Note: the PDK is modified. The flow below ran on IHP SG13G2 with a modified .lib file, in which the cells' delays, pin capacitances and power were randomly rescaled. The results are therefore not those of the original IHP SG13G2. The other PDK files (.lef, .gds, wire RC) are unchanged.

File: src/rtl/seq_csa_multiplier.sv
// Iterative carry-save multiplier with valid/ready handshakes and a runtime signed/unsigned mode.
// Optional macro SEQ_CSA_MULT_EARLY_TERM_EN: leave RUN as soon as the remaining multiplier bits are zero.
module seq_csa_multiplier #(
  parameter int parallelism    = 8,
  parameter int BITS_PER_CYCLE = 1
) (
  input  logic                       clk,
  input  logic                       rst,
  input  logic                       in_valid,
  output logic                       in_ready,
  input  logic                       is_signed,
  input  logic [parallelism-1:0]     multiplier,
  input  logic [parallelism-1:0]     multiplicand,
  output logic                       out_valid,
  input  logic                       out_ready,
  output logic [2*parallelism-1:0]   product
);

  localparam int W  = 2 * parallelism;
  localparam int N  = parallelism / BITS_PER_CYCLE;
  localparam int CW = $clog2(N + 1);

  if ((parallelism % BITS_PER_CYCLE) != 0) begin : g_bad_cfg
    $error("seq_csa_multiplier: BITS_PER_CYCLE must divide parallelism");
  end

  typedef enum logic [1:0] {
    IDLE    = 2'd0,
    RUN     = 2'd1,
    RESOLVE = 2'd2,
    DONE    = 2'd3
  } state_t;

  state_t                 state_q, state_d;
  logic [parallelism-1:0] mpr_q, mpr_d;
  logic [parallelism-1:0] mcand_q, mcand_d;
  logic [W-1:0]           sum_q, sum_d;
  logic [W-1:0]           carry_q, carry_d;
  logic [CW-1:0]          count_q, count_d;
  logic                   neg_q, neg_d;
  logic [W-1:0]           product_q, product_d;
  logic                   out_valid_q, out_valid_d;
  logic                   in_ready_q, in_ready_d;

  logic [W-1:0]           step_sum_s, step_carry_s, resolved_s;

  // Magnitude of a two's-complement operand; the most negative value maps onto itself as unsigned.
  function automatic logic [parallelism-1:0] mag(input logic [parallelism-1:0] v, input logic sgn);
    if (sgn && v[parallelism-1]) begin
      mag = -v;
    end else begin
      mag = v;
    end
  endfunction

  // One RUN cycle: fold BITS_PER_CYCLE partial products into sum/carry through chained 3:2 compressors.
  always_comb begin
    step_sum_s   = sum_q;
    step_carry_s = carry_q;
    for (int j = 0; j < BITS_PER_CYCLE; j++) begin
      logic [W-1:0] pp, s_old, c_old;
      pp    = mpr_q[j] ? ({{parallelism{1'b0}}, mcand_q} << (int'(count_q) * BITS_PER_CYCLE + j))
                       : {W{1'b0}};
      s_old = step_sum_s;
      c_old = step_carry_s;
      step_sum_s   = s_old ^ c_old ^ pp;
      step_carry_s = ((s_old & c_old) | (s_old & pp) | (c_old & pp)) << 1;
    end
  end

  // Final carry-propagate add with optional sign restore.
  always_comb begin
    resolved_s = sum_q + carry_q;
    if (neg_q) begin
      resolved_s = -(sum_q + carry_q);
    end else begin
      resolved_s = sum_q + carry_q;
    end
  end

  // Next-state and datapath update for the handshake FSM.
  always_comb begin
    state_d     = state_q;
    mpr_d       = mpr_q;
    mcand_d     = mcand_q;
    sum_d       = sum_q;
    carry_d     = carry_q;
    count_d     = count_q;
    neg_d       = neg_q;
    product_d   = product_q;
    out_valid_d = out_valid_q;
    in_ready_d  = in_ready_q;
    case (state_q)
      IDLE: begin
        if (in_valid) begin
          mpr_d      = mag(multiplier, is_signed);
          mcand_d    = mag(multiplicand, is_signed);
          neg_d      = is_signed & (multiplier[parallelism-1] ^ multiplicand[parallelism-1]);
          sum_d      = {W{1'b0}};
          carry_d    = {W{1'b0}};
          count_d    = {CW{1'b0}};
          state_d    = RUN;
          in_ready_d = 1'b0;
        end else begin
          in_ready_d = 1'b1;
        end
      end
      RUN: begin
`ifdef SEQ_CSA_MULT_EARLY_TERM_EN
        if (mpr_q == {parallelism{1'b0}}) begin
          state_d = RESOLVE;
        end else begin
          sum_d   = step_sum_s;
          carry_d = step_carry_s;
          mpr_d   = mpr_q >> BITS_PER_CYCLE;
          count_d = count_q + CW'(1);
          if (count_q == CW'(N - 1)) begin
            state_d = RESOLVE;
          end else begin
            state_d = RUN;
          end
        end
`else
        sum_d   = step_sum_s;
        carry_d = step_carry_s;
        mpr_d   = mpr_q >> BITS_PER_CYCLE;
        count_d = count_q + CW'(1);
        if (count_q == CW'(N - 1)) begin
          state_d = RESOLVE;
        end else begin
          state_d = RUN;
        end
`endif
      end
      RESOLVE: begin
        product_d   = resolved_s;
        out_valid_d = 1'b1;
        state_d     = DONE;
      end
      DONE: begin
        if (out_ready) begin
          out_valid_d = 1'b0;
          in_ready_d  = 1'b1;
          state_d     = IDLE;
        end else begin
          state_d = DONE;
        end
      end
      default: begin
        state_d     = IDLE;
        out_valid_d = 1'b0;
        in_ready_d  = 1'b1;
      end
    endcase
  end

  // State and output registers.
  always_ff @(posedge clk or posedge rst) begin
    if (rst) begin
      state_q     <= IDLE;
      mpr_q       <= {parallelism{1'b0}};
      mcand_q     <= {parallelism{1'b0}};
      sum_q       <= {W{1'b0}};
      carry_q     <= {W{1'b0}};
      count_q     <= {CW{1'b0}};
      neg_q       <= 1'b0;
      product_q   <= {W{1'b0}};
      out_valid_q <= 1'b0;
      in_ready_q  <= 1'b1;
    end else begin
      state_q     <= state_d;
      mpr_q       <= mpr_d;
      mcand_q     <= mcand_d;
      sum_q       <= sum_d;
      carry_q     <= carry_d;
      count_q     <= count_d;
      neg_q       <= neg_d;
      product_q   <= product_d;
      out_valid_q <= out_valid_d;
      in_ready_q  <= in_ready_d;
    end
  end

  assign in_ready  = in_ready_q;
  assign out_valid = out_valid_q;
  assign product   = product_q;

endmodule
File: config.mk
export PLATFORM = ihp-sg13g2
export DESIGN_NAME = seq_csa_multiplier
export DESIGN_NICKNAME = d
export VERILOG_FILES = /design/src/rtl/seq_csa_multiplier.sv
export SDC_FILE = /design/constraint.sdc
export NUM_CORES = 1
export LEC_CHECK = 0
export BUFFER_PORTS_ARGS = -buffer_cell sg13g2_buf_2
export CAP_MARGIN = 30
export CORE_MARGIN = 30
export CORE_UTILIZATION = 63
export CTS_BUF_LIST = sg13g2_buf_8
export CTS_CLUSTER_SIZE = 6
export DETAILED_ROUTE_END_ITERATION = 10
export LIB_FILES = /design/modified/sg13g2_stdcell_typ_1p20V_25C.lib
export PLACE_DENSITY_LB_ADDON = 0.2
export SLEW_MARGIN = 20
export SYNTH_ARGS = -nofsm -noshare
export SYNTH_HDL_FRONTEND = slang
export SYNTH_SLANG_ARGS = --single-unit
export TNS_END_PERCENT = 5
File: constraint.sdc
create_clock -name clk -period 2.11 [get_ports clk]
set_clock_uncertainty 0.05 [all_clocks]
set_input_delay 0.211 -clock clk [delete_from_list [all_inputs] [get_ports clk]]
set_output_delay 0.211 -clock clk [all_outputs]
set_load 0.1 [all_outputs]
File: ihp-sg13g2_excerpts/config.mk
# Some lines of ihp-sg13g2/config.mk
# A value set with ?= is a default, which the design's own settings replace.
export DONT_USE_CELLS += \
sg13g2_lgcp_1 \
sg13g2_sighold \
sg13g2_slgcp_1 \
sg13g2_dfrbp_2
export CORE_MARGIN ?= 17.5
export PLACE_DENSITY ?= 0.65
export MIN_ROUTING_LAYER    ?= Metal2
export MAX_ROUTING_LAYER    ?= Metal5
File: ihp-sg13g2_excerpts/tech.lef
# Some lines of ihp-sg13g2/lef/sg13g2_tech.lef
LAYER Metal1
  TYPE ROUTING ;
  DIRECTION HORIZONTAL ;
  PITCH 0.42 ;
  WIDTH 0.16 ;
END Metal1
LAYER Metal2
  TYPE ROUTING ;
  DIRECTION VERTICAL ;
  PITCH 0.48 ;
  WIDTH 0.20 ;
END Metal2
LAYER Metal3
  TYPE ROUTING ;
  DIRECTION HORIZONTAL ;
  PITCH 0.42 ;
  WIDTH 0.20 ;
END Metal3
LAYER Metal4
  TYPE ROUTING ;
  DIRECTION VERTICAL ;
  PITCH 0.48 ;
  WIDTH 0.20 ;
END Metal4
LAYER Metal5
  TYPE ROUTING ;
  DIRECTION HORIZONTAL ;
  PITCH 0.42 ;
  WIDTH 0.20 ;
END Metal5
# Some lines of ihp-sg13g2/lef/sg13g2_stdcell.lef
SITE CoreSite
  CLASS CORE ;
  SIZE 0.48 BY 3.78 ;
END CoreSite
File: ihp-sg13g2_excerpts/setRC.tcl
# Some lines of ihp-sg13g2/setRC.tcl
# kohm/um and pF/um, for estimates until the routed wires are extracted.
set_layer_rc -layer Metal2 -resistance 2.53519E-03 -capacitance 1.69121E-04
set_layer_rc -layer Metal3 -resistance 1.54329E-03 -capacitance 1.82832E-04
set_layer_rc -layer Metal4 -resistance 6.31424E-04 -capacitance 1.66454E-04
set_layer_rc -layer Metal5 -resistance 6.84051E-04 -capacitance 8.57431E-05
set_wire_rc -signal -resistance 2.07259E-03 -capacitance 1.73072E-04
set_wire_rc -clock -resistance 2.48603E-03 -capacitance 1.44812E-04
File: ihp-sg13g2_excerpts/modified/cells.lib
/* modified .lib: these are not the original PDK's values */
/* Excerpt of the modified library that the flow read. It holds, for a selection of cell families,
   the type with the most total area after synthesis of the first run. It also covers part of the
   worst setup path after layout of the first run. Delay tables are given for some arcs of that
   path, cut to the rows and columns near its slews and loads. Of an arc's conditions, only those
   that set its delay on the path are kept. The other tables are samples, cut to their first index
   points. Other cells, attributes and tables are omitted. */
/* /design/modified/sg13g2_stdcell_typ_1p20V_25C.lib (modified) */
library (sg13g2_stdcell_typ_1p20V_25C) {
  delay_model : table_lookup;
  capacitive_load_unit (1,pf);
  leakage_power_unit : "1pW";
  time_unit : "1ns";
  voltage_unit : "1V";
  input_threshold_pct_fall : 50;
  input_threshold_pct_rise : 50;
  nom_voltage : 1.2;
  output_threshold_pct_fall : 50;
  output_threshold_pct_rise : 50;
  slew_lower_threshold_pct_fall : 20;
  slew_lower_threshold_pct_rise : 20;
  slew_upper_threshold_pct_fall : 80;
  slew_upper_threshold_pct_rise : 80;
  power_lut_template (POWER_7x7ds1) {
    variable_1 : input_transition_time;
    variable_2 : total_output_net_capacitance;
  }
  lu_table_template (TIMING_DELAY_7x7ds1) {
    variable_1 : input_net_transition;
    variable_2 : total_output_net_capacitance;
  }
  power_lut_template (passive_POWER_7x1ds1) {
    variable_1 : input_transition_time;
  }
  cell (sg13g2_a21o_1) {
    area : 12.7008;
    cell_leakage_power : 177.292;
    pin (X) {
      direction : "output";
      function : "((A1*A2)+B1)";
    }
    pin (A1) {
      direction : "input";
      capacitance : 0.00244582;
    }
    pin (A2) {
      direction : "input";
      capacitance : 0.00252661;
    }
    pin (B1) {
      direction : "input";
      capacitance : 0.00236847;
    }
  }
  cell (sg13g2_a221oi_1) {
    area : 14.5152;
    pin (Y) {
      direction : "output";
      function : "!((A1*A2)+(B1*B2)+C1)";
      timing () {
        related_pin : "A2";
        timing_sense : negative_unate;
        timing_type : combinational;
        when : "(A1 * B1 * !B2 * !C1)";
        cell_rise (TIMING_DELAY_7x7ds1) {
          index_1 ("0.0186, 0.0966");
          index_2 ("0.0234, 0.039");
          values ( \
            "0.187785, 0.26875", \
            "0.206384, 0.287472" \
          );
        }
      }
    }
    pin (A1) {
      direction : "input";
      capacitance : 0.0026699;
    }
    pin (A2) {
      direction : "input";
      capacitance : 0.00270222;
    }
    pin (B1) {
      direction : "input";
      capacitance : 0.00263208;
    }
    pin (B2) {
      direction : "input";
      capacitance : 0.00271853;
    }
    pin (C1) {
      direction : "input";
      capacitance : 0.00257031;
    }
  }
  cell (sg13g2_and2_1) {
    area : 9.072;
    cell_leakage_power : 147.243;
    pin (X) {
      direction : "output";
      function : "(A*B)";
      timing () {
        related_pin : "A";
        timing_sense : positive_unate;
        timing_type : combinational;
        cell_rise (TIMING_DELAY_7x7ds1) {
          index_1 ("0.0186, 0.0966, 0.174");
          index_2 ("0.001, 0.0234");
          values ( \
            "0.0603307, 0.122925", \
            "0.0896234, 0.153103", \
            "0.108846, 0.173077" \
          );
        }
      }
    }
    pin (A) {
      direction : "input";
      capacitance : 0.00272054;
    }
    pin (B) {
      direction : "input";
      capacitance : 0.00271365;
    }
  }
  cell (sg13g2_buf_1) {
    area : 7.2576;
    cell_leakage_power : 105.904;
    pin (X) {
      direction : "output";
      function : "A";
      timing () {
        related_pin : "A";
        timing_sense : positive_unate;
        timing_type : combinational;
        cell_rise (TIMING_DELAY_7x7ds1) {
          index_1 ("0.0186, 0.0966");
          index_2 ("0.001, 0.0234");
          values ( \
            "0.0303175, 0.0703421", \
            "0.0506143, 0.0910291" \
          );
        }
      }
    }
    pin (A) {
      direction : "input";
      capacitance : 0.00196915;
    }
  }
  cell (sg13g2_dfrbpq_1) {
    area : 48.9888;
    cell_leakage_power : 852.562;
    pin (Q) {
      direction : "output";
      function : "IQ";
      timing () {
        related_pin : "CLK";
        timing_sense : non_unate;
        timing_type : rising_edge;
        cell_rise (TIMING_DELAY_7x7ds1) {
          index_1 ("0.0186, 0.0966");
          index_2 ("0.0234, 0.039");
          values ( \
            "0.21934, 0.262223", \
            "0.257105, 0.300103" \
          );
        }
      }
    }
    pin (CLK) {
      direction : "input";
      capacitance : 0.00271429;
      internal_power () {
        rise_power (passive_POWER_7x1ds1) {
          index_1 ("0.0186, 0.0966");
          values ( \
            "0.013698, 0.013219" \
          );
        }
      }
    }
    pin (D) {
      direction : "input";
      capacitance : 0.00139123;
    }
    pin (RESET_B) {
      direction : "input";
      capacitance : 0.00498493;
    }
    ff (IQ,IQN) {
      clear : "RESET_B'";
      clocked_on : "CLK";
      next_state : "D";
    }
  }
  cell (sg13g2_inv_1) {
    area : 5.4432;
    cell_leakage_power : 73.0837;
    pin (Y) {
      direction : "output";
      function : "!(A)";
      timing () {
        related_pin : "A";
        timing_sense : negative_unate;
        timing_type : combinational;
        cell_rise (TIMING_DELAY_7x7ds1) {
          index_1 ("0.0186, 0.0966");
          index_2 ("0.001, 0.0234");
          values ( \
            "0.0121332, 0.0500892", \
            "0.0235017, 0.0751536" \
          );
        }
      }
    }
    pin (A) {
      direction : "input";
      capacitance : 0.00229396;
    }
  }
  cell (sg13g2_mux2_1) {
    area : 18.144;
    cell_leakage_power : 312.851;
    pin (X) {
      direction : "output";
      function : "(!S*A0)+(S*A1)";
      timing () {
        related_pin : "A0";
        timing_sense : positive_unate;
        timing_type : combinational;
        cell_fall (TIMING_DELAY_7x7ds1) {
          index_1 ("0.0186, 0.0966");
          index_2 ("0.001, 0.0234");
          values ( \
            "0.0767765, 0.135577", \
            "0.101739, 0.1614" \
          );
        }
      }
    }
    pin (A0) {
      direction : "input";
      capacitance : 0.00314202;
    }
    pin (A1) {
      direction : "input";
      capacitance : 0.00325961;
    }
    pin (S) {
      direction : "input";
      capacitance : 0.00570685;
    }
  }
  cell (sg13g2_nand2_1) {
    area : 7.2576;
    cell_leakage_power : 69.0588;
    pin (Y) {
      direction : "output";
      function : "!(A*B)";
      internal_power () {
        related_pin : "B";
        rise_power (POWER_7x7ds1) {
          index_1 ("0.0186, 0.0966, 0.174");
          index_2 ("0.001, 0.0234, 0.039");
          values ( \
            "0.00264705, 0.00284726, 0.00281376", \
            "0.00244003, 0.00266253, 0.00266958", \
            "0.00259791, 0.00257885, 0.0026292" \
          );
        }
      }
    }
    pin (A) {
      direction : "input";
      capacitance : 0.00227988;
    }
    pin (B) {
      direction : "input";
      capacitance : 0.00235271;
    }
  }
  cell (sg13g2_nand3_1) {
    area : 9.072;
    pin (Y) {
      direction : "output";
      function : "!(A*B*C)";
      timing () {
        related_pin : "A";
        timing_sense : negative_unate;
        timing_type : combinational;
        cell_fall (TIMING_DELAY_7x7ds1) {
          index_1 ("0.0186, 0.0966, 0.174, 0.3294");
          index_2 ("0.001, 0.0234, 0.039");
          values ( \
            "0.0285542, 0.117158, 0.177649", \
            "0.0451234, 0.141103, 0.201938", \
            "0.0556616, 0.164014, 0.226053", \
            "0.0702949, 0.202285, 0.270481" \
          );
        }
      }
    }
    pin (A) {
      direction : "input";
      capacitance : 0.00227502;
    }
    pin (B) {
      direction : "input";
      capacitance : 0.0023775;
    }
    pin (C) {
      direction : "input";
      capacitance : 0.00235354;
    }
  }
  cell (sg13g2_nor2_1) {
    area : 7.2576;
    cell_leakage_power : 99.5082;
    pin (Y) {
      direction : "output";
      function : "!(A+B)";
      timing () {
        related_pin : "B";
        timing_sense : negative_unate;
        timing_type : combinational;
        cell_rise (TIMING_DELAY_7x7ds1) {
          index_1 ("0.0186, 0.0966");
          index_2 ("0.001, 0.0234");
          values ( \
            "0.0318993, 0.151096", \
            "0.0524865, 0.182869" \
          );
        }
      }
    }
    pin (A) {
      direction : "input";
      capacitance : 0.0026758;
    }
    pin (B) {
      direction : "input";
      capacitance : 0.00256877;
    }
  }
  cell (sg13g2_o21ai_1) {
    area : 9.072;
    cell_leakage_power : 173.497;
    pin (Y) {
      direction : "output";
      function : "!((A1+A2)*B1)";
      timing () {
        related_pin : "A1";
        timing_sense : negative_unate;
        timing_type : combinational;
        cell_rise (TIMING_DELAY_7x7ds1) {
          index_1 ("0.0186, 0.0966, 0.174");
          index_2 ("0.001, 0.0234, 0.039");
          values ( \
            "0.0668415, 0.223627, 0.330984", \
            "0.0953483, 0.256032, 0.363672", \
            "0.113884, 0.283765, 0.391799" \
          );
        }
      }
      internal_power () {
        related_pin : "B1";
        rise_power (POWER_7x7ds1) {
          index_1 ("0.0186, 0.0966");
          index_2 ("0.001, 0.0234, 0.039");
          values ( \
            "0.00224398, 0.00292447, 0.00291437", \
            "0.00204077, 0.00261173, 0.00266336" \
          );
        }
      }
    }
    pin (A1) {
      direction : "input";
      capacitance : 0.0032704;
    }
    pin (A2) {
      direction : "input";
      capacitance : 0.00324038;
    }
    pin (B1) {
      direction : "input";
      capacitance : 0.00311334;
    }
  }
  cell (sg13g2_or3_1) {
    area : 12.7008;
    cell_leakage_power : 231.654;
    pin (X) {
      direction : "output";
      function : "(A+B+C)";
    }
    pin (A) {
      direction : "input";
      capacitance : 0.0022051;
    }
    pin (B) {
      direction : "input";
      capacitance : 0.00214849;
    }
    pin (C) {
      direction : "input";
      capacitance : 0.00204262;
    }
  }
  cell (sg13g2_or3_2) {
    area : 14.5152;
    pin (X) {
      direction : "output";
      function : "(A+B+C)";
      timing () {
        related_pin : "B";
        timing_sense : positive_unate;
        timing_type : combinational;
        cell_fall (TIMING_DELAY_7x7ds1) {
          index_1 ("0.0186, 0.0966, 0.174");
          index_2 ("0.001, 0.0468");
          values ( \
            "0.147649, 0.230408", \
            "0.173765, 0.256822", \
            "0.195256, 0.278884" \
          );
        }
      }
    }
    pin (A) {
      direction : "input";
      capacitance : 0.00219784;
    }
    pin (B) {
      direction : "input";
      capacitance : 0.00214331;
    }
    pin (C) {
      direction : "input";
      capacitance : 0.0020372;
    }
  }
  cell (sg13g2_xnor2_1) {
    area : 14.5152;
    cell_leakage_power : 274.621;
    pin (Y) {
      direction : "output";
      function : "!(A^B)";
      timing () {
        related_pin : "A";
        timing_sense : positive_unate;
        timing_type : combinational;
        when : "B";
        cell_fall (TIMING_DELAY_7x7ds1) {
          index_1 ("0.0186, 0.0966, 0.174");
          index_2 ("0.001, 0.0234");
          values ( \
            "0.0469874, 0.110847", \
            "0.0704444, 0.134438", \
            "0.0859148, 0.150224" \
          );
        }
      }
    }
    pin (A) {
      direction : "input";
      capacitance : 0.0059591;
    }
    pin (B) {
      direction : "input";
      capacitance : 0.00539361;
    }
  }
}
# results with the modified .lib
== After elaboration in Yosys (flattened, before gate mapping) ==
Index checks and enable logic that the tools add are counted.
Word-level totals
  register bits after elaboration: 73
Operators by class
  equal/unequal tests: 6
  muxes and demuxes: 20
  shifts and indexed selects: 1
  reduce and logical (&&, ||, !) cells: 10
  $add $sub $neg: 5
  bitwise gates (word level): 9
Operators by type and width (count)
  case mux 16 bit (2 select lines): 2
  two-way mux 16 bit: 3
  AND 15 bit: 3
  XOR 16 bit: 2
  bitwise OR 15 bit: 2
  two-way mux 8 bit: 3
  adder 16 bit: 1
  negator 16 bit: 1
  negator 8 bit: 2
  case mux 8 bit (2 select lines): 1
  left shift 8 x 4 -> 16 bit: 1
  case mux 2 bit (4 select lines): 1
  case mux 4 bit (2 select lines): 1
  AND reduction 2 bit: 4
  two-way mux 2 bit: 3
  nonzero test 2 bit: 3
  adder 4 x 1 -> 4 bit, second input constant: 1
  equality test 2 bit, second input constant: 2
  equality test 4 x 3 -> 1 bit, second input constant: 1
  two-way mux 4 bit: 1
  != test 2 bit, second input constant: 2
  case mux 1 bit (2 select lines): 2
  two-way mux 1 bit: 3
  equality test 2 x 1 -> 1 bit, second input constant: 1
  4 further kinds: 5

== Logic depth before layout (Yosys ltp) ==
Gate-level depths: netlist of the first run.
  depth after elaboration: 6
  mapped depth: 17
  depth with buffers taken out: 12

== Worst setup path before layout of the first run ==
Ideal clock, no wire load.
  path type: flip-flop to flip-flop
  start point: reg carry_q[3]
  end point: reg product_q[13] (netlist: product[13])
  stages on the path, launching flop included: 15
  arrival time: 1412 ps
  path buffers: 2
  clock period less this slack: 1576 ps
  setup slack: 534 ps
  data required time: 1946 ps
  cells stage by stage: dfrbpq_1 buf_16 or2_1 buf_4 and2_2 a221oi_1 nor3_1 or3_1 a221oi_1 xnor2_1 and4_2 a21o_1 a21oi_1 or3_1 nand3_1
On the way
  longest elaborated chain between the ends: 3
RTL lines
  start: declaration: line 38  | logic [W-1:0] carry_q, carry_d;
  start signal: assignment: line 164  | carry_q <= {W{1'b0}};
  start signal: assignment: line 175  | carry_q <= carry_d;
  adder 16 bit *: line 75, 77
  negator 16 bit: line 75  | resolved_s = -(sum_q + carry_q);
  two-way mux 16 bit *: line 74  | if (neg_q) begin
  end signal: assignment: line 167  | product_q <= {W{1'b0}};
  end signal: assignment: line 178  | product_q <= product_d;
  end: declaration: line 41  | logic [W-1:0] product_q, product_d;
Every way passes the cells marked *; elsewhere a longest branch is shown, timed or not.
A chain may end at the register's enable or synchronous reset.

== Final worst setup path of the first run ==
  start point: reg carry_q[2]
  end point: reg product_q[14] (netlist: product[14])
The elaborated chain is that of the path after synthesis.

== Use of the excerpt's cells after synthesis of the first run ==
Cells by type
  dfrbpq_1: count 72, area 3527.2 µm²
  o21ai_1: count 92, area 834.6 µm²
  nand2_1: count 91, area 660.4 µm²
  xnor2_1: count 45, area 653.2 µm²
  mux2_1: count 22, area 399.2 µm²
  a21o_1: count 31, area 393.7 µm²
  buf_1: count 47, area 341.1 µm²
  nor2_1: count 44, area 319.3 µm²
  and2_1: count 18, area 163.3 µm²
  nand3_1: count 18, area 163.3 µm²
  a221oi_1: count 10, area 145.2 µm²
  inv_1: count 23, area 125.2 µm²
  or3_1: count 5, area 63.5 µm²
  or3_2: count 1, area 14.5 µm²
  types not in the excerpt (20): count 158, area 1766.5 µm²
  total: count 677, area 9570.2 µm²

== Slew, load and delay along the final worst setup path of the first run ==
With extracted wires. A load is pins plus wire; the timer also models wire resistance, so a delay can differ from the table's value at that load.
Launch
  path type: flip-flop to flip-flop
  launch clock arrival: 0.1229 ns
Arc by arc
  dfrbpq_1: pins CLK to Q, transitions rise to rise, wire delay to the input 0.0000 ns, input slew 0.0164 ns, load capacitance 0.0331 pF, cell delay 0.2448 ns, arrival at the output 0.3677 ns
  a22oi_1: pins A1 to Y, transitions rise to fall, wire delay to the input 0.0003 ns, input slew 0.1382 ns, load capacitance 0.0084 pF, cell delay 0.0738 ns, arrival at the output 0.4418 ns
  o21ai_1: pins A1 to Y, transitions fall to rise, wire delay to the input 0.0001 ns, input slew 0.0527 ns, load capacitance 0.0219 pF, cell delay 0.2267 ns, arrival at the output 0.6685 ns
  a221oi_1: pins B1 to Y, transitions rise to fall, wire delay to the input 0.0004 ns, input slew 0.2422 ns, load capacitance 0.0152 pF, cell delay 0.1157 ns, arrival at the output 0.7846 ns
  or3_2: pins B to X, transitions fall to fall, wire delay to the input 0.0001 ns, input slew 0.0914 ns, load capacitance 0.0183 pF, cell delay 0.2034 ns, arrival at the output 0.9881 ns
  a221oi_1: pins A1 to Y, transitions fall to rise, wire delay to the input 0.0002 ns, input slew 0.0574 ns, load capacitance 0.0045 pF, cell delay 0.0901 ns, arrival at the output 1.0784 ns
  o21ai_1: pins A1 to Y, transitions rise to fall, wire delay to the input 0.0000 ns, input slew 0.0735 ns, load capacitance 0.0086 pF, cell delay 0.0992 ns, arrival at the output 1.1776 ns
  nor2_1: pins B to Y, transitions fall to rise, wire delay to the input 0.0001 ns, input slew 0.0792 ns, load capacitance 0.0133 pF, cell delay 0.1182 ns, arrival at the output 1.2959 ns
  nand3_1: pins A to Y, transitions rise to fall, wire delay to the input 0.0001 ns, input slew 0.1173 ns, load capacitance 0.0066 pF, cell delay 0.0730 ns, arrival at the output 1.3690 ns
  a221oi_1: pins A2 to Y, transitions fall to rise, wire delay to the input 0.0000 ns, input slew 0.0586 ns, load capacitance 0.0239 pF, cell delay 0.1995 ns, arrival at the output 1.5685 ns
  nor2_1: pins B to Y, transitions rise to fall, wire delay to the input 0.0005 ns, input slew 0.2071 ns, load capacitance 0.0077 pF, cell delay 0.0809 ns, arrival at the output 1.6498 ns
  xnor2_1: pins A to Y, transitions fall to fall, wire delay to the input 0.0001 ns, input slew 0.0565 ns, load capacitance 0.0036 pF, cell delay 0.0660 ns, arrival at the output 1.7158 ns
  mux2_1: pins A0 to X, transitions fall to fall, wire delay to the input 0.0000 ns, input slew 0.0307 ns, load capacitance 0.0023 pF, cell delay 0.0841 ns, arrival at the output 1.8000 ns
At the end point
  arrival time: 1.8000 ns
  data required time: 2.0647 ns
  setup slack: 0.2647 ns

# results with the modified .lib
==> summary.md, run 1 <==
| Metric | Value |
|---|---|
| Status | `finished with violations` |
| Failing checks | `max-fanout violations` |
| Final WL | `16.6 mm` |
| Detailed Place HPWL | `around 13 mm` |
| Die Ht | `~180 um` |
| Placed cells | `~700` |
| Mean post-synth cell area | `14.1 um2` |
| Resized Gates After CTS | `0` |
| Hold Crit Class | `input port to flip-flop` |
| Final Util | `between 60 and 70%` |
| Register area share after synthesis | `36.9%` |
| CTS Hold Bufs | `0` |
| Leakage power figure | `between 400 and 500 nW` |
| Final setup viols | `0` |
| GRT Util Overall | `slightly below 7%` |
| Worst r2r path cells | `12` |
| Final hold violation count | `0` |
| Routability cong. | `between 0.5 and 0.6` |
| DR WL/cell | `between 20 and 25 um` |
| GRT overflow | `0` |
| TNS Setup | `0 ns` |
| H-tree depth | `4` |
| Min Clock Period, post-route | `1.85 ns` |
| Smallest setup slack after layout | `roughly 0.26 ns` |
| Number of warnings issued by yosys | `1` |
| # DRC | `0` |
| Worst Setup Start Kind | `flip-flop` |
| Power Density | `~710 nW/um2` |
| Final non-filler cell total | `just over 700` |
| Via count | `about 4,700` |
| Largest net degree at the start of global routing | `17` |
| Compound-Gate Fraction of Synth Area | `between 10% and 20%` |
| Hold wc startpoint | `is_signed` |
| CTS root buf | `buf_8` |
| Hold Path End | `neg_q` |
| Slew @ Worst Pin | `0.354 ns` |
| Crit-path max FO | `6` |
| CTS Buf Count | `17` |
| Hold Path Cell Cnt | `3` |
| Starting Density | `64.4%` |
| CP Data Arrival Time | `approximately 1.8 ns` |
| Post-Synthesis Cells | `677` |
| Worst-Skew Late Latency | `~0.12 ns` |
| CTS tree | `built` |
| Simple-gate share of the synthesized area | `about 22%` |
| Syn nets | `roughly 700` |
| Vias/cell | `roughly 6.5` |
| Worst VDD drop | `between 8 and 9 mV` |
| Setup WS pre-CTS | `around 0.28 ns` |
| Post-CTS setup buffers | `0` |
| FF-to-FF End | `product[14]` |
| Die area | `around 34,000 um2` |
| #FFs+latches synth | `roughly 70` |
| Longest Clk Path Bufs | `2` |
| Design area | `10,100 um2` |
| Worst setup EP type | `flip-flop` |
| Max Cap Viol | `0` |
| Xor/xnor share of the synthesized area | `9.56%` |
| Port bufs | `38` |
| Layout Nets | `approximately 740` |
| Clock slew at the register clock pins of the worst setup and hold paths | `0.02 ns` |
| Diode count | `0` |
| Top-level I/O count | `39` |
| Tap cells | `0` |
| Period utilization | `a little under 90%` |
| Clk sinks | `72` |
| Pre-Repair DR Iteration Count | `5` |
| Fill count | `about 750` |
| Fin Hold WS | `~0.18 ns` |
| Post-synth cell types | `34` |
| Main combinational cell family by area after synthesis | `simple AND/OR/NAND/NOR gates` |
| Dpl cell area | `between 9000 and 10,000 um2` |
| Cell Rows | `32` |
| Die width | `between 150 and 200 um` |
| Number of global-route vias before repair | `between 4,000 and 5,000` |
| Fin. max-slew vios | `0` |
| 1st-iter DRT viols | `312` |
| Slew Limit Headroom | `85.9%` |
| Worst r2r src | `carry_q[2]` |
| Initial antenna violation count | `0` |
| Detail Route Antenna Nets | `0` |
| Layout area overhead | `5.23%` |
| Critical path type | `flip-flop to flip-flop` |
| Core area | `around 15,000 um2` |
| Max Clk Rate | `~540 MHz` |
| First-pass GRT wire length | `between 20 and 30 mm` |
| Proportion of synthesized area in mux cells | `between 4 and 5%` |
| Share of cells above drive strength 1 | `under 10%` |
| R2r setup slk | `approximately 0.26 ns` |
| RSZ-0062 raised after global routing | `no` |
| Synth Cell Area | `between 9000 and 10,000 um2` |
| Total power | `approximately 7.2 mW` |
| Max-fanout violation count | `1` |
| Worst path required time | `2.06 ns` |
## logic make-up (layout without fill, tap and decap cells)
family                 Yosys count  in the layout
AO/OA/AOI/OAI                  184            184
flip-flops                      72             72
multiplexers                    22             22
buffers and inverters           90            137
AND/OR/NAND/NOR                246            246
XOR/XNOR                        63             63
## per-layer routing
| layer | up-vias | GRT usage [%] | wire, um |
|---|---|---|---|
| Metal5 | - | 0 | 0 |
| Metal4 | 0 | 0.0792 | 885 |
| Metal3 | 165 | 10.3 | 7090 |
| Metal2 | 2108 | 17.8 | 8650 |
| Metal1 | 2435 | - | - |
## sequential cells by signal, summed over array words and instances, names as in the netlist
signal	cells
in_ready	1
count_q	4
neg_q	1
product	16
out_valid	1
carry_q	15
mpr_q	8
mcand_q	8
sum_q	16
state_q	2
## layout by cell type, fill, tap and decap left out, types with 6 or more instances in the layout
master    synthesis  final
a221oi_1         10     10
inv_1            23     31
dfrbpq_1         72     72
and2_1           18     18
nand2_1          91     91
xnor2_1          45     45
nand2b_1         11     11
buf_1            47     51
buf_8             2     17
nor3_1           16     16
xor2_1           18     18
a21oi_1          32     32
nor2b_1          17     17
buf_2             4     38
nand3_1          18     18
nor2_1           44     44
o21ai_1          92     92
mux2_1           22     22
a22oi_1          19     19
nand4_1           6      6
a21o_1           31     31
## area by class of cell
| type | instances | area, um2 | area share [%] |
|---|---|---|---|
| repair buffers | 89 | 715 | 7.10 |
| clock inverters | 8 | 43.5 | 0.432 |
| multi-input cells | 515 | 5260 | 52.2 |
| clock buffers | 17 | 401 | 3.98 |
| flip-flops and latches | 72 | 3530 | 35.0 |
| inverters | 23 | 125 | 1.24 |
## synth_stat cells (all sizes together)
master	n	area share, %
nor4	2	0.23
a21o	31	4.1
mux2	22	4.2
dfrbpq	72	37
or4	3	0.46
and2	19	1.8
xnor2	45	6.8
a221oi	10	1.5
o21ai	92	8.7
nand2b	11	1.0
a21oi	32	3.0
or3	6	0.82
nor3	16	1.5
inv	23	1.3
or2	5	0.47
and4	2	0.32
nor2	45	3.5
a22oi	19	2.2
buf	67	6.9
xor2	18	2.7
nand3b	1	0.13
nand4	6	0.68
nand3	18	1.7
nor2b	17	1.6
and3	4	0.53
nand2	91	6.9
## where the power goes
group / internal [mW] / switching, mW
logic: 1.17 / 1.49
registers: 3.00 / 0.220
clock network: 0.950 / 0.358
## how the worst max path moves through the flow
stage / endpoint / depth (start not counted) / from / slack (ns)
floorplan: product[13] / 14 / carry_q[3] / 0.53
global placement: product[15] / 12 / carry_q[2] / 0.37
detailed placement: product[14] / 12 / carry_q[2] / 0.28
CTS: product[14] / 12 / carry_q[2] / 0.28
global route: product[15] / 12 / carry_q[2] / 0.09
finish: product[14] / 12 / carry_q[2] / 0.26
## worst max-delay path, cell delays in order, from the launching register on
cell and delay, ns:
dfrbpq_1 0.24, a22oi_1 0.07, o21ai_1 0.23, a221oi_1 0.12, or3_2 0.20, a221oi_1 0.09
o21ai_1 0.10, nor2_1 0.12, nand3_1 0.07, a221oi_1 0.20, nor2_1 0.08, xnor2_1 0.07
mux2_1 0.08
(Power assumes the default switching activity.)
==> run 2: changes to the inputs <==
--- a/config.mk
+++ b/config.mk
@@ -12,6 +12,7 @@
 export CTS_BUF_LIST = sg13g2_buf_8
 export CTS_CLUSTER_SIZE = 6
 export DETAILED_ROUTE_END_ITERATION = 10
+export GPL_TIMING_DRIVEN = 0
 export LIB_FILES = /design/modified/sg13g2_stdcell_typ_1p20V_25C.lib
 export PLACE_DENSITY_LB_ADDON = 0.2
 export SLEW_MARGIN = 20
# results with the modified .lib
==> run 2 against run 1 <==
Against the previous run:
- the flow still finishes with violations (max-fanout violations)
- combinational power grew 20%
- sequential power down 4%
- total power rose by 5.7%
- global-route usage rose by 1.0 points
- cell count grew 8.0%
- count of clock-buffer cells in the layout unchanged
- critical path type unchanged
==> summary.md, run 2 (synthesis results as in run 1) <==
| Metric | Value |
|---|---|
| Status | `finished with violations` |
| Failing checks | `max-fanout violations` |
| Register area | `between 3000 and 4000 um2` |
| Die width | `around 180 um` |
| Starting Density | `64.4%` |
| Die area | `33,600 um2` |
| # DRC | `0` |
| Final WL | `approximately 20 mm` |
| Metal2 wire length | `roughly 10 mm` |
| Post-CTS setup buffers | `0` |
| Crit-path max FO | `6` |
| Slowest CP cell | `and4_2` |
| Slew Limit Headroom | `90.7%` |
| Worst path required time | `a little over 2 ns` |
| H-tree depth | `4` |
| Hold Crit Class | `input port to flip-flop` |
| Port bufs | `36` |
| RSZ-0062 raised after global routing | `no` |
| Fin. max-slew vios | `0` |
| GRT Util Overall | `under 10%` |
| Resized Gates After CTS | `0` |
| Initial antenna violation count | `0` |
| Global routing usage on Metal3 | `11.7%` |
| Worst r2r src | `carry_q[3]` |
| R2r setup slk | `between 0.3 and 0.4 ns` |
| Worst r2r path cells | `14` |
| Max Clk Rate | `approximately 550 MHz` |
| GRT overflow | `0` |
| Worst VDD drop | `between 10 and 15 mV` |
| FF-to-FF End | `product[13]` |
| Die Ht | `approximately 180 um` |
| DR WL Metal4 | `~1.5 mm` |
| CTS Hold Bufs | `0` |
| Power Density | `712 nW/um2` |
| Top-level I/O count | `39` |
| Routability cong. | `about 0.50` |
| CP cell instances | `buf_16 -> or2_1 -> buf_4 -> and2_2 -> a221oi_1 -> nor3_1 -> or3_1 -> a221oi_1 -> xnor2_1 -> and4_2 -> a21o_1 -> a21oi_1 -> or3_1 -> nand3_1` |
| Clock slew at the register clock pins of the worst setup and hold paths | `approximately 0.02 ns` |
| Longest Clk Path Bufs | `2` |
| GRT Max-Usage Layer | `Metal2` |
| Number of global-route vias before repair | `about 5,000` |
| Worst setup EP type | `flip-flop` |
| Leakage power figure | `432 nW` |
| Final setup viols | `0` |
| Worst Setup SP | `carry_q[3]` |
| Max Cap Viol | `0` |
| Share of cells above drive strength 1 | `under 10%` |
| Period utilization | `a little under nine tenths` |
| TNS Setup | `0 ns` |
| DR WL/cell | `~25 um` |
| Final non-filler cell total | `slightly below 800` |
| Metal3 routed WL | `between 8 and 9 mm` |
| Tap cells | `0` |
| Most frequent cells in the layout | `o21ai_1, buf_1, nand2_1` |
| 1st-iter DRT viols | `around 300` |
| Final Util | `71.7%` |
| Diode count | `0` |
| Detailed Place HPWL | `15.3 mm` |
| CTS root buf | `buf_8` |
| Leading cell type in the layout, fill and taps excluded | `o21ai_1` |
| CTS tree | `built` |
| Clk sinks | `between 70 and 80` |
| Worst path max stage delay | `about 0.21 ns` |
| Largest net degree at the start of global routing | `17` |
| Core area | `~15,000 um2` |
| Vias/cell | `between 6 and 7` |
| First-pass GRT wire length | `roughly 31 mm` |
| Slew @ Worst Pin | `~0.23 ns` |
| Worst-Skew Late Latency | `0.12 ns` |
| Pre-Repair DR Iteration Count | `4` |
| Layout area overhead | `11.4%` |
| Worst Setup Start Kind | `flip-flop` |
| Min Clock Period, post-route | `between 1.5 and 2 ns` |
| Fill count | `slightly above 700` |
| Worst setup endpoint | `product[13]` |
| Via count | `5,054` |
| Placed cells | `between 700 and 800` |
| Global Route Metal4 Usage | `less than 1%` |
| CP Data Arrival Time | `1.76 ns` |
| Max-fanout violation count | `1` |
| Layout Nets | `between 700 and 800` |
| Detail Route Antenna Nets | `0` |
| Cell Rows | `32` |
| Multi-input gate area | `5260 um2` |
| Critical path type | `flip-flop to flip-flop` |
| Final hold violation count | `0` |
| CTS Buf Count | `17` |
| Metal2 usage | `between 20 and 25%` |
run 2: cell count changes in the layout (fill, tap and decap cells not counted):
cell    delta
buf_1     +40
buf_4     +13
buf_2      +2
buf_8      +2
buf_16     +1
run 2: critical path, delay by kind of cell, from the launching register on:
kind	cells	cell delay [ns]
AND/OR/NAND/NOR	7	0.80
buffers and inverters	2	0.10
flip-flops	1	0.19
XOR/XNOR	1	0.12
AO/OA/AOI/OAI	4	0.43
run 2: power breakdown:
| part | internal [mW] | total (mW) | switching [mW] |
|---|---|---|---|
| clock | 0.950 | 1.31 | 0.358 |
| combinational | 1.42 | 3.18 | 1.76 |
| sequential | 2.99 | 3.10 | 0.106 |
| total | 5.37 | 7.59 | 2.22 |
run 2: how the worst min path moves through the flow:
stage                             end            start  slack, ns  cells past startpoint
after global routing         mpr_q[7]    multiplier[7]       0.19                      3
after detailed placement  product[13]      product[13]       0.20                      2
after global placement       in_ready         in_ready       0.19                      2
after floorplan              in_ready         in_ready       0.19                      2
after CTS                  mcand_q[7]  multiplicand[7]       0.18                      3
final                      mcand_q[7]  multiplicand[7]       0.19                      3
run 2: cell type report:
| type | instances | area share (%) |
|---|---|---|
| Timing Repair Buffer | 80 | 6.06 |
| Buffer | 67 | 6.18 |
| Sequential cell | 72 | 33.1 |
| Inverter | 23 | 1.17 |
| Multi-Input combinational cell | 515 | 49.3 |
| Clock inverter | 8 | 0.408 |
| Clock buffer | 17 | 3.76 |
run 2: metal layers:
metal / part of all wire [%] / vias to the layer above
Metal4: 7.8 / 0
Metal3: 41 / 218
Metal5: 0 / -
Metal2: 51 / 2275
Metal1: - / 2561
run 2: stage by stage:
stage                     cell area, um2  hold slack [ns]  power (mW)  setup WS [ns]
after floorplan                     9570            0.185        5.48          0.534
after global placement              9900            0.194        6.02          0.361
after detailed placement           10200            0.202        6.26          0.317
after CTS                          10700            0.181        7.59          0.305
after global routing               10700            0.188        7.93          0.158
final                              10700            0.194        7.59          0.308
